### src/rtl/calendar_pkg.sv
// rtl/calendar_pkg.sv - calendar field encodings, month constants and month-length lookup
package calendar_pkg;

    typedef enum logic [1:0] {
        FIELD_DAY     = 2'd0,
        FIELD_MONTH   = 2'd1,
        FIELD_YEAR    = 2'd2,
        FIELD_WEEKDAY = 2'd3
    } field_e;

    localparam logic [3:0] MONTH_JAN = 4'd1;
    localparam logic [3:0] MONTH_FEB = 4'd2;
    localparam logic [3:0] MONTH_APR = 4'd4;
    localparam logic [3:0] MONTH_JUN = 4'd6;
    localparam logic [3:0] MONTH_SEP = 4'd9;
    localparam logic [3:0] MONTH_NOV = 4'd11;
    localparam logic [3:0] MONTH_DEC = 4'd12;

    localparam logic [6:0] YEAR_MAX    = 7'd99;
    localparam logic [2:0] WEEKDAY_MAX = 3'd6;

    function automatic logic [4:0] days_in_month(input logic [3:0] month, input logic leap);
        logic [4:0] dim;
        case (month)
            MONTH_APR, MONTH_JUN, MONTH_SEP, MONTH_NOV: dim = 5'd30;
            MONTH_FEB: dim = leap ? 5'd29 : 5'd28;
            default:   dim = 5'd31;
        endcase
        return dim;
    endfunction

endpackage

### src/rtl/binary_to_bcd_8bit.sv
// rtl/binary_to_bcd_8bit.sv - two-digit BCD conversion of a binary value 0..99
module binary_to_bcd_8bit (
    input  logic [7:0] bin_i,
    output logic [7:0] bcd_o
);
    // Tens digit lands in the upper nibble; inputs above 99 are never presented.
    assign bcd_o = ((bin_i / 8'd10) << 4) | (bin_i % 8'd10);
endmodule

### src/rtl/edge_rise.sv
// rtl/edge_rise.sv - rising-edge detector; prev resets high so a level held through reset is not an edge
module edge_rise (
    input  logic clock,
    input  logic reset,
    input  logic level_i,
    output logic rise_o
);
    logic prev_q;

    always_ff @(posedge clock) begin
        if (reset) prev_q <= 1'b1;
        else       prev_q <= level_i;
    end

    assign rise_o = level_i & ~prev_q;
endmodule

### src/rtl/date_counter.sv
// rtl/date_counter.sv - day/month/year/weekday calendar advanced by the hour carry, with manual set mode
module date_counter
    import calendar_pkg::*;
#(
    parameter int YEAR_RESET    = 0,
    parameter int MONTH_RESET   = 1,
    parameter int DAY_RESET     = 1,
    parameter int WEEKDAY_RESET = 6
) (
    input  logic       clock,
    input  logic       reset,
    input  logic       hour_carry,
    input  logic       set,
    input  logic [1:0] set_field,
    input  logic       set_inc,
    output logic [7:0] day_bcd,
    output logic [7:0] month_bcd,
    output logic [7:0] year_bcd,
    output logic [2:0] weekday,
    output logic       leap,
    output logic       year_carry
);
    logic [4:0] day_q, day_d;
    logic [3:0] month_q, month_d;
    logic [6:0] year_q, year_d;
    logic [2:0] wd_q, wd_d;
    logic       yc_q, yc_d;
    logic       carry_rise, inc_rise;
    logic [4:0] dim_cur, dim_new;

    edge_rise u_carry_edge (.clock(clock), .reset(reset), .level_i(hour_carry), .rise_o(carry_rise));
    edge_rise u_inc_edge   (.clock(clock), .reset(reset), .level_i(set_inc),    .rise_o(inc_rise));

    always_comb begin
        day_d   = day_q;
        month_d = month_q;
        year_d  = year_q;
        wd_d    = wd_q;
        yc_d    = 1'b0;
        dim_cur = days_in_month(month_q, year_q[1:0] == 2'b00);

        if (!set && carry_rise) begin
            wd_d = (wd_q == WEEKDAY_MAX) ? 3'd0 : wd_q + 3'd1;
            if (day_q < dim_cur) begin
                day_d = day_q + 5'd1;
            end else begin
                day_d = 5'd1;
                if (month_q == MONTH_DEC) begin
                    month_d = MONTH_JAN;
                    if (year_q == YEAR_MAX) begin
                        year_d = 7'd0;
                        yc_d   = 1'b1;
                    end else begin
                        year_d = year_q + 7'd1;
                    end
                end else begin
                    month_d = month_q + 4'd1;
                end
            end
        end else if (set && inc_rise) begin
            case (field_e'(set_field))
                FIELD_DAY:     day_d   = (day_q >= dim_cur) ? 5'd1 : day_q + 5'd1;
                FIELD_MONTH:   month_d = (month_q == MONTH_DEC) ? MONTH_JAN : month_q + 4'd1;
                FIELD_YEAR:    year_d  = (year_q == YEAR_MAX) ? 7'd0 : year_q + 7'd1;
                FIELD_WEEKDAY: wd_d    = (wd_q == WEEKDAY_MAX) ? 3'd0 : wd_q + 3'd1;
                default:       ;
            endcase
        end

        // Clamp after the increment so a shorter new month never leaves an invalid day.
        dim_new = days_in_month(month_d, year_d[1:0] == 2'b00);
        if (day_d > dim_new) day_d = dim_new;
    end

    always_ff @(posedge clock) begin
        if (reset) begin
            day_q   <= 5'(DAY_RESET);
            month_q <= 4'(MONTH_RESET);
            year_q  <= 7'(YEAR_RESET);
            wd_q    <= 3'(WEEKDAY_RESET);
            yc_q    <= 1'b0;
        end else begin
            day_q   <= day_d;
            month_q <= month_d;
            year_q  <= year_d;
            wd_q    <= wd_d;
            yc_q    <= yc_d;
        end
    end

    binary_to_bcd_8bit u_day_bcd   (.bin_i({3'b000, day_q}),  .bcd_o(day_bcd));
    binary_to_bcd_8bit u_month_bcd (.bin_i({4'b0000, month_q}), .bcd_o(month_bcd));
    binary_to_bcd_8bit u_year_bcd  (.bin_i({1'b0, year_q}),   .bcd_o(year_bcd));

    assign weekday    = wd_q;
    assign leap       = (year_q[1:0] == 2'b00);
    assign year_carry = yc_q;
endmodule

### config.mk
export PLATFORM = ihp-sg13g2
export DESIGN_NAME = date_counter
export DESIGN_NICKNAME = d
export VERILOG_FILES = /design/src/rtl/calendar_pkg.sv /design/src/rtl/binary_to_bcd_8bit.sv /design/src/rtl/edge_rise.sv /design/src/rtl/date_counter.sv
export SDC_FILE = /design/constraint.sdc
export NUM_CORES = 1
export LEC_CHECK = 0
export BUFFER_PORTS_ARGS = -buffer_cell sg13g2_buf_2
export CORE_UTILIZATION = 64
export CTS_BUF_LIST = sg13g2_buf_8
export CTS_CLUSTER_DIAMETER = 50
export DETAILED_ROUTE_END_ITERATION = 12
export HOLD_SLACK_MARGIN = 0.02
export PLACE_DENSITY = 0.89
export SLEW_MARGIN = 20
export SYNTH_ARGS = -nofsm -noshare
export SYNTH_HDL_FRONTEND = slang
export SYNTH_HIERARCHICAL = 1
export SYNTH_SLANG_ARGS = --single-unit
### constraint.sdc
create_clock -name clock -period 1.58 [get_ports clock]
set_clock_uncertainty 0.05 [all_clocks]
set_input_delay 0.079 -clock clock [delete_from_list [all_inputs] [get_ports clock]]
set_output_delay 0.079 -clock clock [all_outputs]
set_load 0.02 [all_outputs]
==> flow_summary.yaml, run 1 <==
die:
  die-height_um: 135
  n_tap_cell: 0
  core_um2: 9770
  die_w_um: 135
  row_count: 26
  dieArea_um2: 18200
  ios: 36
  initial_core_util_pct: 65.6
cts:
  cts_htree_levels: 2
  cts_sinks: 22
  clk_root_buffer_cell: "buf_8"
  cts_inserted_buffers: 5
  cts_tree: "built"
  cts_buffer_depth: 2
  clock_latency_ps: 140
  clkSlewWorstSetupHoldPaths_ps: 30
power:
  totalPowerFinal_mw: 1.44
  p_leak_nw: 210
  combPwrFrac_pct: 20.8
  seq_power_share_pct: 52.4
  p_per_area_nw_per_um2: 205
  clock_power_share_pct: 26.8
  p_switching_mw: 0.339
  swShare_pct: 23.6
  internal_power_mw: 1.10
  peakVddDrop_mv: 4.28
detailed_routing:
  drtIter0Drc: 443
  ant_nets: 0
  wl_metal2_um: 6980
  via_per_inst: 6.85
  wl_per_cell_um: 21.3
  vias: 4405
  dr_wl_metal4_um: 1130
  dr_wl_metal3_um: 5580
  drc: 0
  finalWirelength_um: 13700
  drtPass1Iterations: 5
cells_and_area:
  antenna_cells: 0
  fillerInstances: 459
  instances_no_fill: 643
  layout-drive-gt1-share_pct: 13.8
  final_net_count: 650
  areaGrowthSynthToFinish_pct: 9.83
  final_common_cell: "nor2_1"
  final_cell_mix: "58 x nor2_1, 55 x o21ai_1, 49 x buf_2"
sta:
  finalCritPeriodShare_pct: 94.5
  setup_tns_ps: 0
  drv_fanout: 0
  fmax_ghz: 0.670
  setup_viol_count_final: 0
  slew_headroom_pct: 89.1
  hold_viol_final: 0
  final.setup.worst_slack_ps: 87.1
  tightest_slew_ps: 275
  fin_crit_ps: 1490
  drv_slew: 0
logic_synthesis:
  synth_xor_area_share_pct: 3.40
  synth-main-ff-cell: "dfrbpq_1"
  synth.avg_cell_area_um2: 11.7
  yosys.area.top_type: "dfrbpq_1"
  yosysSeqAreaShare_pct: 16.8
  ys_warn_count: 8
  synth_area_leaders: "dfrbpq_1 17%, o21ai_1 7.8%, nor2_1 6.6%"
  synth-simple-area-share_pct: 42.4
  yosys_register_bits: 22
  synthesis.area_um2: 6400
  synth_comb_area_leader: "simple AND/OR/NAND/NOR gates"
  synthCells: 547
  synth_top_area_share_pct: 16.8
  yosysUniqueCellTypes: 39
  synthMuxAreaShare_pct: 1.13
  synth_compound_gate_area_share_pct: 24.8
placement:
  dp_hpwl_um: 10300
  place_inst: 613
  globalplace.congestion: 0.501
  portBuffers: 30
  pre_cts_ws_ps: 62.8
grt:
  grt_antenna_before_repair: 0
  overflow: 0
  grt_pass1_vias: 3908
  grt_pass1_wl_um: 22200
  grt_max_degree: 20
  groute.usage.overall_pct: 9.99
run:
  max-cap-violations: 0
worst_setup_path:
  cp.required_ps: 1450
  worstPathMaxFanout: 6
  cp.arrival_ps: 1360
  critPathKind: "flip-flop to output pin"
  startpoint_type: "flip-flop"
  rrSetupSlack_ps: 100
  crit_path_end_kind: "output pin"
hold_path:
  hp-class: "input port to flip-flop"
status:
  status: "finished clean"
==> metal layers <==
metal | vias to the layer above | share of wire [%] | global-route usage (%)
Metal1 | 2121 | - | -
Metal3 | 273 | 41 | 14.1
Metal5 | - | 0.037 | 0
Metal2 | 2007 | 51 | 27.1
Metal4 | 4 | 8.3 | 0.467
==> layout make-up <==
class                           count  area [um^2]  share of cell area (%)
Tie cell                           32          232                    3.30
Clock buffer                        5          118                    1.68
Multi-Input combinational cell    464         4630                    65.8
Sequential cell                    22         1090                    15.5
Timing Repair Buffer               97          833                    11.8
Inverter                           21          120                    1.70
Clock inverter                      2         10.9                   0.155
==> path summary, 6_finish.rpt <==
path / cells past startpoint / start / end
setup reg to reg: 9 / month_q[1]$_SDFF_PP0_ / year_q[1]$_SDFF_PP0_
setup / recovery: 9 / year_q[2]$_SDFFE_PP0P_ / year_bcd[2]
hold reg to reg: 2 / day_q[4]$_SDFF_PP0_ / day_q[4]$_SDFF_PP0_
hold / removal: 2 / reset / month_q[1]$_SDFF_PP0_
==> cells by family (layout without fill, tap and decap cells) <==
logic type / after synthesis / after routing
compound gates: 150 / 150
xor+xnor: 15 / 15
buf+inv: 57 / 125
flops: 22 / 22
mux: 4 / 4
other cells: 4 / 32
simple gates: 295 / 295
==> Yosys cell counts, types with 3 or more instances <==
| cell type | n |
|---|---|
| inv_2 | 3 |
| and2_1 | 29 |
| xor2_1 | 8 |
| tiehi | 3 |
| xnor2_1 | 7 |
| nor2_1 | 58 |
| a21o_1 | 14 |
| buf_1 | 7 |
| inv_1 | 18 |
| or2_1 | 12 |
| dfrbpq_1 | 22 |
| nand2_1 | 46 |
| and3_1 | 6 |
| nor2b_1 | 26 |
| a21oi_1 | 33 |
| buf_2 | 12 |
| nand3b_1 | 8 |
| or3_1 | 18 |
| or4_1 | 3 |
| nor4_1 | 8 |
| mux2_1 | 4 |
| buf_16 | 4 |
| o21ai_1 | 55 |
| a22oi_1 | 24 |
| nand4_1 | 12 |
| buf_8 | 6 |
| buf_4 | 7 |
| nand2b_1 | 17 |
| a221oi_1 | 24 |
| nand2_2 | 3 |
| nor3_1 | 21 |
| nand3_1 | 16 |
==> flip-flops by register name, indices dropped and copies added (netlist names) <==
name and count:
weekday 3, year_carry 1, day_q 5, u_inc_edge/prev_q 1, u_carry_edge/prev_q 1, month_q 4
year_q 7
==> power groups by stage <==
stage	clock [mW]	combinational, mW	sequential (mW)
CTS	0.389	0.269	0.753
detailed placement	0	0.265	0.759
global route	0.417	0.333	0.754
finish	0.385	0.300	0.754
floorplan	0	0.238	0.760
global placement	0	0.259	0.759
==> worst max-delay path: stages, from the launching register on <==
cell,delay (ps)
dfrbpq_2,210
buf_2,110
buf_2,110
o21ai_1,110
a21oi_1,90
or3_1,140
a22oi_1,110
nor2b_2,150
a221oi_1,80
buf_2,120
==> timing repair <==
item,4_1_cts,5_1_grt
resized for setup,3,32
endpoints found under the setup margin,4,20
pin swaps,4,16
setup buffers,6,17
hold buffers,0,0
==> through the flow <==
stage | hold slack [ps] | utilization, % | area, um^2
after global routing | 70.5 | 72.0 | 7030
after CTS | 64.0 | 69.7 | 6800
after global placement | 205 | 67.8 | 6620
after floorplan | 134 | - | 6610
final | 62.4 | 72.0 | 7030
after detailed placement | 214 | 67.8 | 6620
Power figures use the tool's default switching activity.
==> inputs of run 2 (changes only) <==
--- a/config.mk
+++ b/config.mk
@@ -5,13 +5,13 @@
 export SDC_FILE = /design/constraint.sdc
 export NUM_CORES = 1
 export LEC_CHECK = 0
-export BUFFER_PORTS_ARGS = -buffer_cell sg13g2_buf_2
-export CORE_UTILIZATION = 64
+export CORE_UTILIZATION = 68
 export CTS_BUF_LIST = sg13g2_buf_8
 export CTS_CLUSTER_DIAMETER = 50
 export DETAILED_ROUTE_END_ITERATION = 12
+export DONT_BUFFER_PORTS = 1
 export HOLD_SLACK_MARGIN = 0.02
-export PLACE_DENSITY = 0.89
+export PLACE_DENSITY = 0.9
 export SLEW_MARGIN = 20
 export SYNTH_ARGS = -nofsm -noshare
 export SYNTH_HDL_FRONTEND = slang
==> flow_summary.yaml, run 2 (synthesized netlist as in run 1, its figures left out) <==
status:
  status: "finished, violations left"
  violations: "negative setup slack"
hold_path:
  hp-class: "input port to flip-flop"
  hp-start: "reset"
worst_setup_path:
  cp.arrival_ps: 1600
  worstPathMaxFanout: 8
  critPathKind: "flip-flop to flip-flop"
  startpoint_type: "flip-flop"
  crit-reg2reg-launch: "month_q[1]$_SDFF_PP0_"
  crit_path_end_kind: "flip-flop"
  crit_path_start: "month_q[1]$_SDFF_PP0_"
  cp.required_ps: 1550
detailed_routing:
  dr_wl_metal4_um: 1620
  drtIter0Drc: 471
  finalWirelength_um: 14200
  via_per_inst: 6.99
  wl_metal2_um: 7070
  dr_wl_metal3_um: 5470
  vias: 4405
  drc: 0
  drtPass1Iterations: 5
  ant_nets: 0
  wl_per_cell_um: 22.5
cells_and_area:
  areaGrowthSynthToFinish_pct: 7.91
  final_cell_mix: "59 x buf_1, 57 x nor2_1, 55 x o21ai_1"
  layout-drive-gt1-share_pct: 8.73
  instances_no_fill: 630
  final_util_pct: 75.8
  fillerInstances: 412
  final_common_cell: "buf_1"
  top_regs: "year_q x7, day_q x5, month_q x4"
  final_area_um2: 6910
  final_net_count: 637
  antenna_cells: 0
  regMostFlops: "year_q"
  largest_reg_flops: 7
run:
  max-cap-violations: 0
sta:
  fmax_ghz: 0.614
  setup_viol_count_final: 2
  hold_slack_ps: 32.4
  setup_tns_ps: -52.8
  drv_slew: 0
  fin_crit_ps: 1630
  slew_headroom_pct: 87.7
  drv_fanout: 0
  hold_viol_final: 0
  tightest_slew_ps: 308
  finalCritPeriodShare_pct: 103
  final.setup.worst_slack_ps: -48.0
placement:
  place_inst: 588
  placed_area_um2: 6390
  globalplace.congestion: 0.492
  dp_hpwl_um: 9850
  pre_cts_ws_ps: 41.2
  portBuffers: 0
cts:
  clkSlewWorstSetupHoldPaths_ps: 30
  cts_sinks: 22
  cts_buffer_depth: 2
  clk_root_buffer_cell: "buf_8"
  cts_tree: "built"
  clock_latency_ps: 140
  cts_htree_levels: 2
  cts_inserted_buffers: 5
grt:
  groute.usage.overall_pct: 10.2
  grt_pass1_wl_um: 21800
  overflow: 0
  grt_max_degree: 20
  grt_pass1_vias: 3832
  grt_antenna_before_repair: 0
die:
  row_count: 25
  die-height_um: 132
  n_tap_cell: 0
  initial_core_util_pct: 70.2
  dieArea_um2: 17400
  ios: 36
  die_w_um: 132
  core_um2: 9120
power:
  totalPowerFinal_mw: 1.42
  peakVddDrop_mv: 2.89
  p_per_area_nw_per_um2: 205
  p_leak_nw: 178
==> run 2: cell types whose count changed in the layout (fill, tap and decap cells not counted), sizes merged <==
cell         before  now
buf             102   86
dlygate4sd3       0    3
==> run 2: worst paths after layout <==
check,depth (start not counted),end,slack (ps)
hold reg to reg,2,day_q[4]$_SDFF_PP0_,320
hold / removal,2,year_q[2]$_SDFFE_PP0P_,30
setup / recovery,9,year_q[1]$_SDFF_PP0_,-50
setup reg to reg,9,year_q[1]$_SDFF_PP0_,-50
==> run 2: cell type report <==
type,count,area [um^2],share of cell area [%]
Multi-Input combinational cell,464,4620,66.9
Clock inverter,2,10.9,0.158
Clock buffer,5,118,1.71
Timing Repair Buffer,84,717,10.4
Tie cell,32,232,3.36
Inverter,21,120,1.73
Sequential cell,22,1090,15.8
==> run 2: metal layers <==
metal,up-vias,GRT usage (%),share of wire (%)
Metal5,-,0,0.11
Metal4,4,0.976,11
Metal3,299,13.5,39
Metal2,2004,28.4,50
Metal1,2098,-,-
==> run 2: worst max-delay path: stages (launching register included) <==
cell	delay, ps
dfrbpq_1	230
nor2b_2	160
a21o_1	170
nand4_1	180
o21ai_1	150
buf_2	150
buf_1	110
nand2_1	100
xor2_1	130
nor2_1	60
==> run 2: timing repair <==
action / in CTS / in global routing
hold buffers: 3 / 0
pin swaps: 4 / 17
endpoints found under the setup margin: 7 / 18
setup buffers: 4 / 26
endpoints found under the hold margin: 13 / 0
resized for setup: 6 / 21
==> run 2: power breakdown <==
group / internal [mW] / switching, mW / total (mW)
logic: 0.100 / 0.175 / 0.275
clock network: 0.237 / 0.147 / 0.384
registers: 0.748 / 0.00815 / 0.756
total: 1.09 / 0.330 / 1.42
==> inputs of run 3 (changes only) <==
==> constraint.sdc (replaced) <==
create_clock -name clock -period 1.58 [get_ports clock]
set_clock_uncertainty 0.05 [all_clocks]
set_input_delay 0.316 -clock clock [delete_from_list [all_inputs] [get_ports clock]]
set_output_delay 0.316 -clock clock [all_outputs]
set_load 0.02 [all_outputs]
==> flow_summary.yaml, run 3 (synthesized netlist as in run 1, its figures left out) <==
status:
  status: "finished, violations left"
  violations: "negative setup slack"
worst_setup_path:
  critPathKind: "flip-flop to output pin"
  cp.required_ps: 1210
  worstPathMaxFanout: 7
  crit_path_end_kind: "output pin"
  startpoint_type: "flip-flop"
  cp.arrival_ps: 1350
placement:
  dp_hpwl_um: 10400
  globalplace.congestion: 0.493
  portBuffers: 0
  placed_area_um2: 6610
  place_inst: 614
run:
  max-cap-violations: 0
cells_and_area:
  final_common_cell: "buf_1"
  areaGrowthSynthToFinish_pct: 15.2
  final_cell_mix: "86 x buf_1, 55 x o21ai_1, 53 x nor2_1"
  regMostFlops: "year_q"
  top_regs: "year_q x7, day_q x5, month_q x4"
  final_area_um2: 7380
  final_net_count: 675
  regArea_um2: 1100
  instances_no_fill: 668
  final_util_pct: 80.9
  largest_reg_flops: 7
  antenna_cells: 0
  layout-drive-gt1-share_pct: 13.0
  multi_input_area_um2: 4660
  fillerInstances: 358
grt:
  grt_antenna_before_repair: 0
  grt_max_degree: 20
  grt_pass1_wl_um: 24200
  groute.usage.overall_pct: 11.4
  grt_pass1_vias: 4056
  overflow: 0
sta:
  finalCritPeriodShare_pct: 108
  rsz0062_at_grt: "true"
  tightest_slew_ps: 277
  final.setup.worst_slack_ps: -133
  drv_slew: 0
  slew_headroom_pct: 89.0
  drv_fanout: 0
  hold_viol_final: 0
  fin_crit_ps: 1710
  setup_viol_count_final: 11
  fmax_ghz: 0.584
  setup_tns_ps: -620
die:
  die-height_um: 132
  core_um2: 9120
  dieArea_um2: 17400
  die_w_um: 132
  n_tap_cell: 0
  initial_core_util_pct: 70.2
  ios: 36
  row_count: 25
cts:
  clk_root_buffer_cell: "buf_8"
  cts_sinks: 22
  cts_htree_levels: 2
  cts_buffer_depth: 2
  clkSlewWorstSetupHoldPaths_ps: 30
  cts_tree: "built"
  cts_inserted_buffers: 5
  clock_latency_ps: 150
hold_path:
  hp-class: "input port to flip-flop"
detailed_routing:
  drc: 0
  drtPass1Iterations: 5
  finalWirelength_um: 16300
  vias: 4851
  via_per_inst: 7.26
  wl_per_cell_um: 24.4
  ant_nets: 0
  drtIter0Drc: 772
power:
  p_leak_nw: 164
  peakVddDrop_mv: 3.68
  p_per_area_nw_per_um2: 196
[run 3: final timing paths]
path / start / to / slack [ps] / cells past startpoint
worst max register to register: month_q[0]$_SDFF_PP1_ / year_q[3]$_SDFFE_PP0P_ / 20 / 9
worst min register to register: month_q[1]$_SDFF_PP0_ / month_q[3]$_SDFF_PP0_ / 320 / 2
worst max-delay path: year_q[2]$_SDFFE_PP0P_ / year_bcd[1] / -130 / 8
worst min-delay path: reset / month_q[2]$_SDFF_PP0_ / 180 / 1
[run 3: metal layers]
layer | track usage, % | vias up | wire length (um)
Metal4 | 0.352 | 4 | 2430
Metal5 | 0 | - | 9
Metal3 | 14.5 | 473 | 6060
Metal2 | 33.5 | 2194 | 7790
Metal1 | - | 2180 | -
[run 3: final cells by class]
class / instances / share of cell area, %
multi-input combinational: 464 / 63.2
timing repair buffer: 122 / 15.4
sequential: 22 / 14.9
tie: 32 / 3.15
inverter: 21 / 1.65
clock buffer: 5 / 1.60
clock inverter: 2 / 0.148
[run 3: critical path: stages (launching register included)]
cell and delay [ps]:
dfrbpq_2 230, xor2_1 150, buf_2 110, nand3_1 100
a21oi_1 120, a221oi_1 70, buf_2 110, a21o_1 110
a22oi_1 210
[run 3: where the power goes]
| part | switching (mW) | total [mW] | internal [mW] |
|---|---|---|---|
| registers | 0.00745 | 0.756 | 0.749 |
| clock network | 0.150 | 0.388 | 0.237 |
| logic | 0.186 | 0.300 | 0.114 |
[run 3: timing repair]
action / CTS / global route
endpoints found under the setup margin: 16 / 22
resized for setup: 30 / 32
hold buffers: 0 / 0
setup buffers: 22 / 28
pin swaps: 25 / 44
[run 3: per-stage QoR]
step                      worst slack (ps)  power, mW  hold slack, ps
final                                 -133       1.44             180
after global routing                  -207       1.50             170
after CTS                            -82.7       1.40             173
after detailed placement             -81.3       1.00             296
after global placement                10.7      0.997             306
after floorplan                       6.63      0.998             246
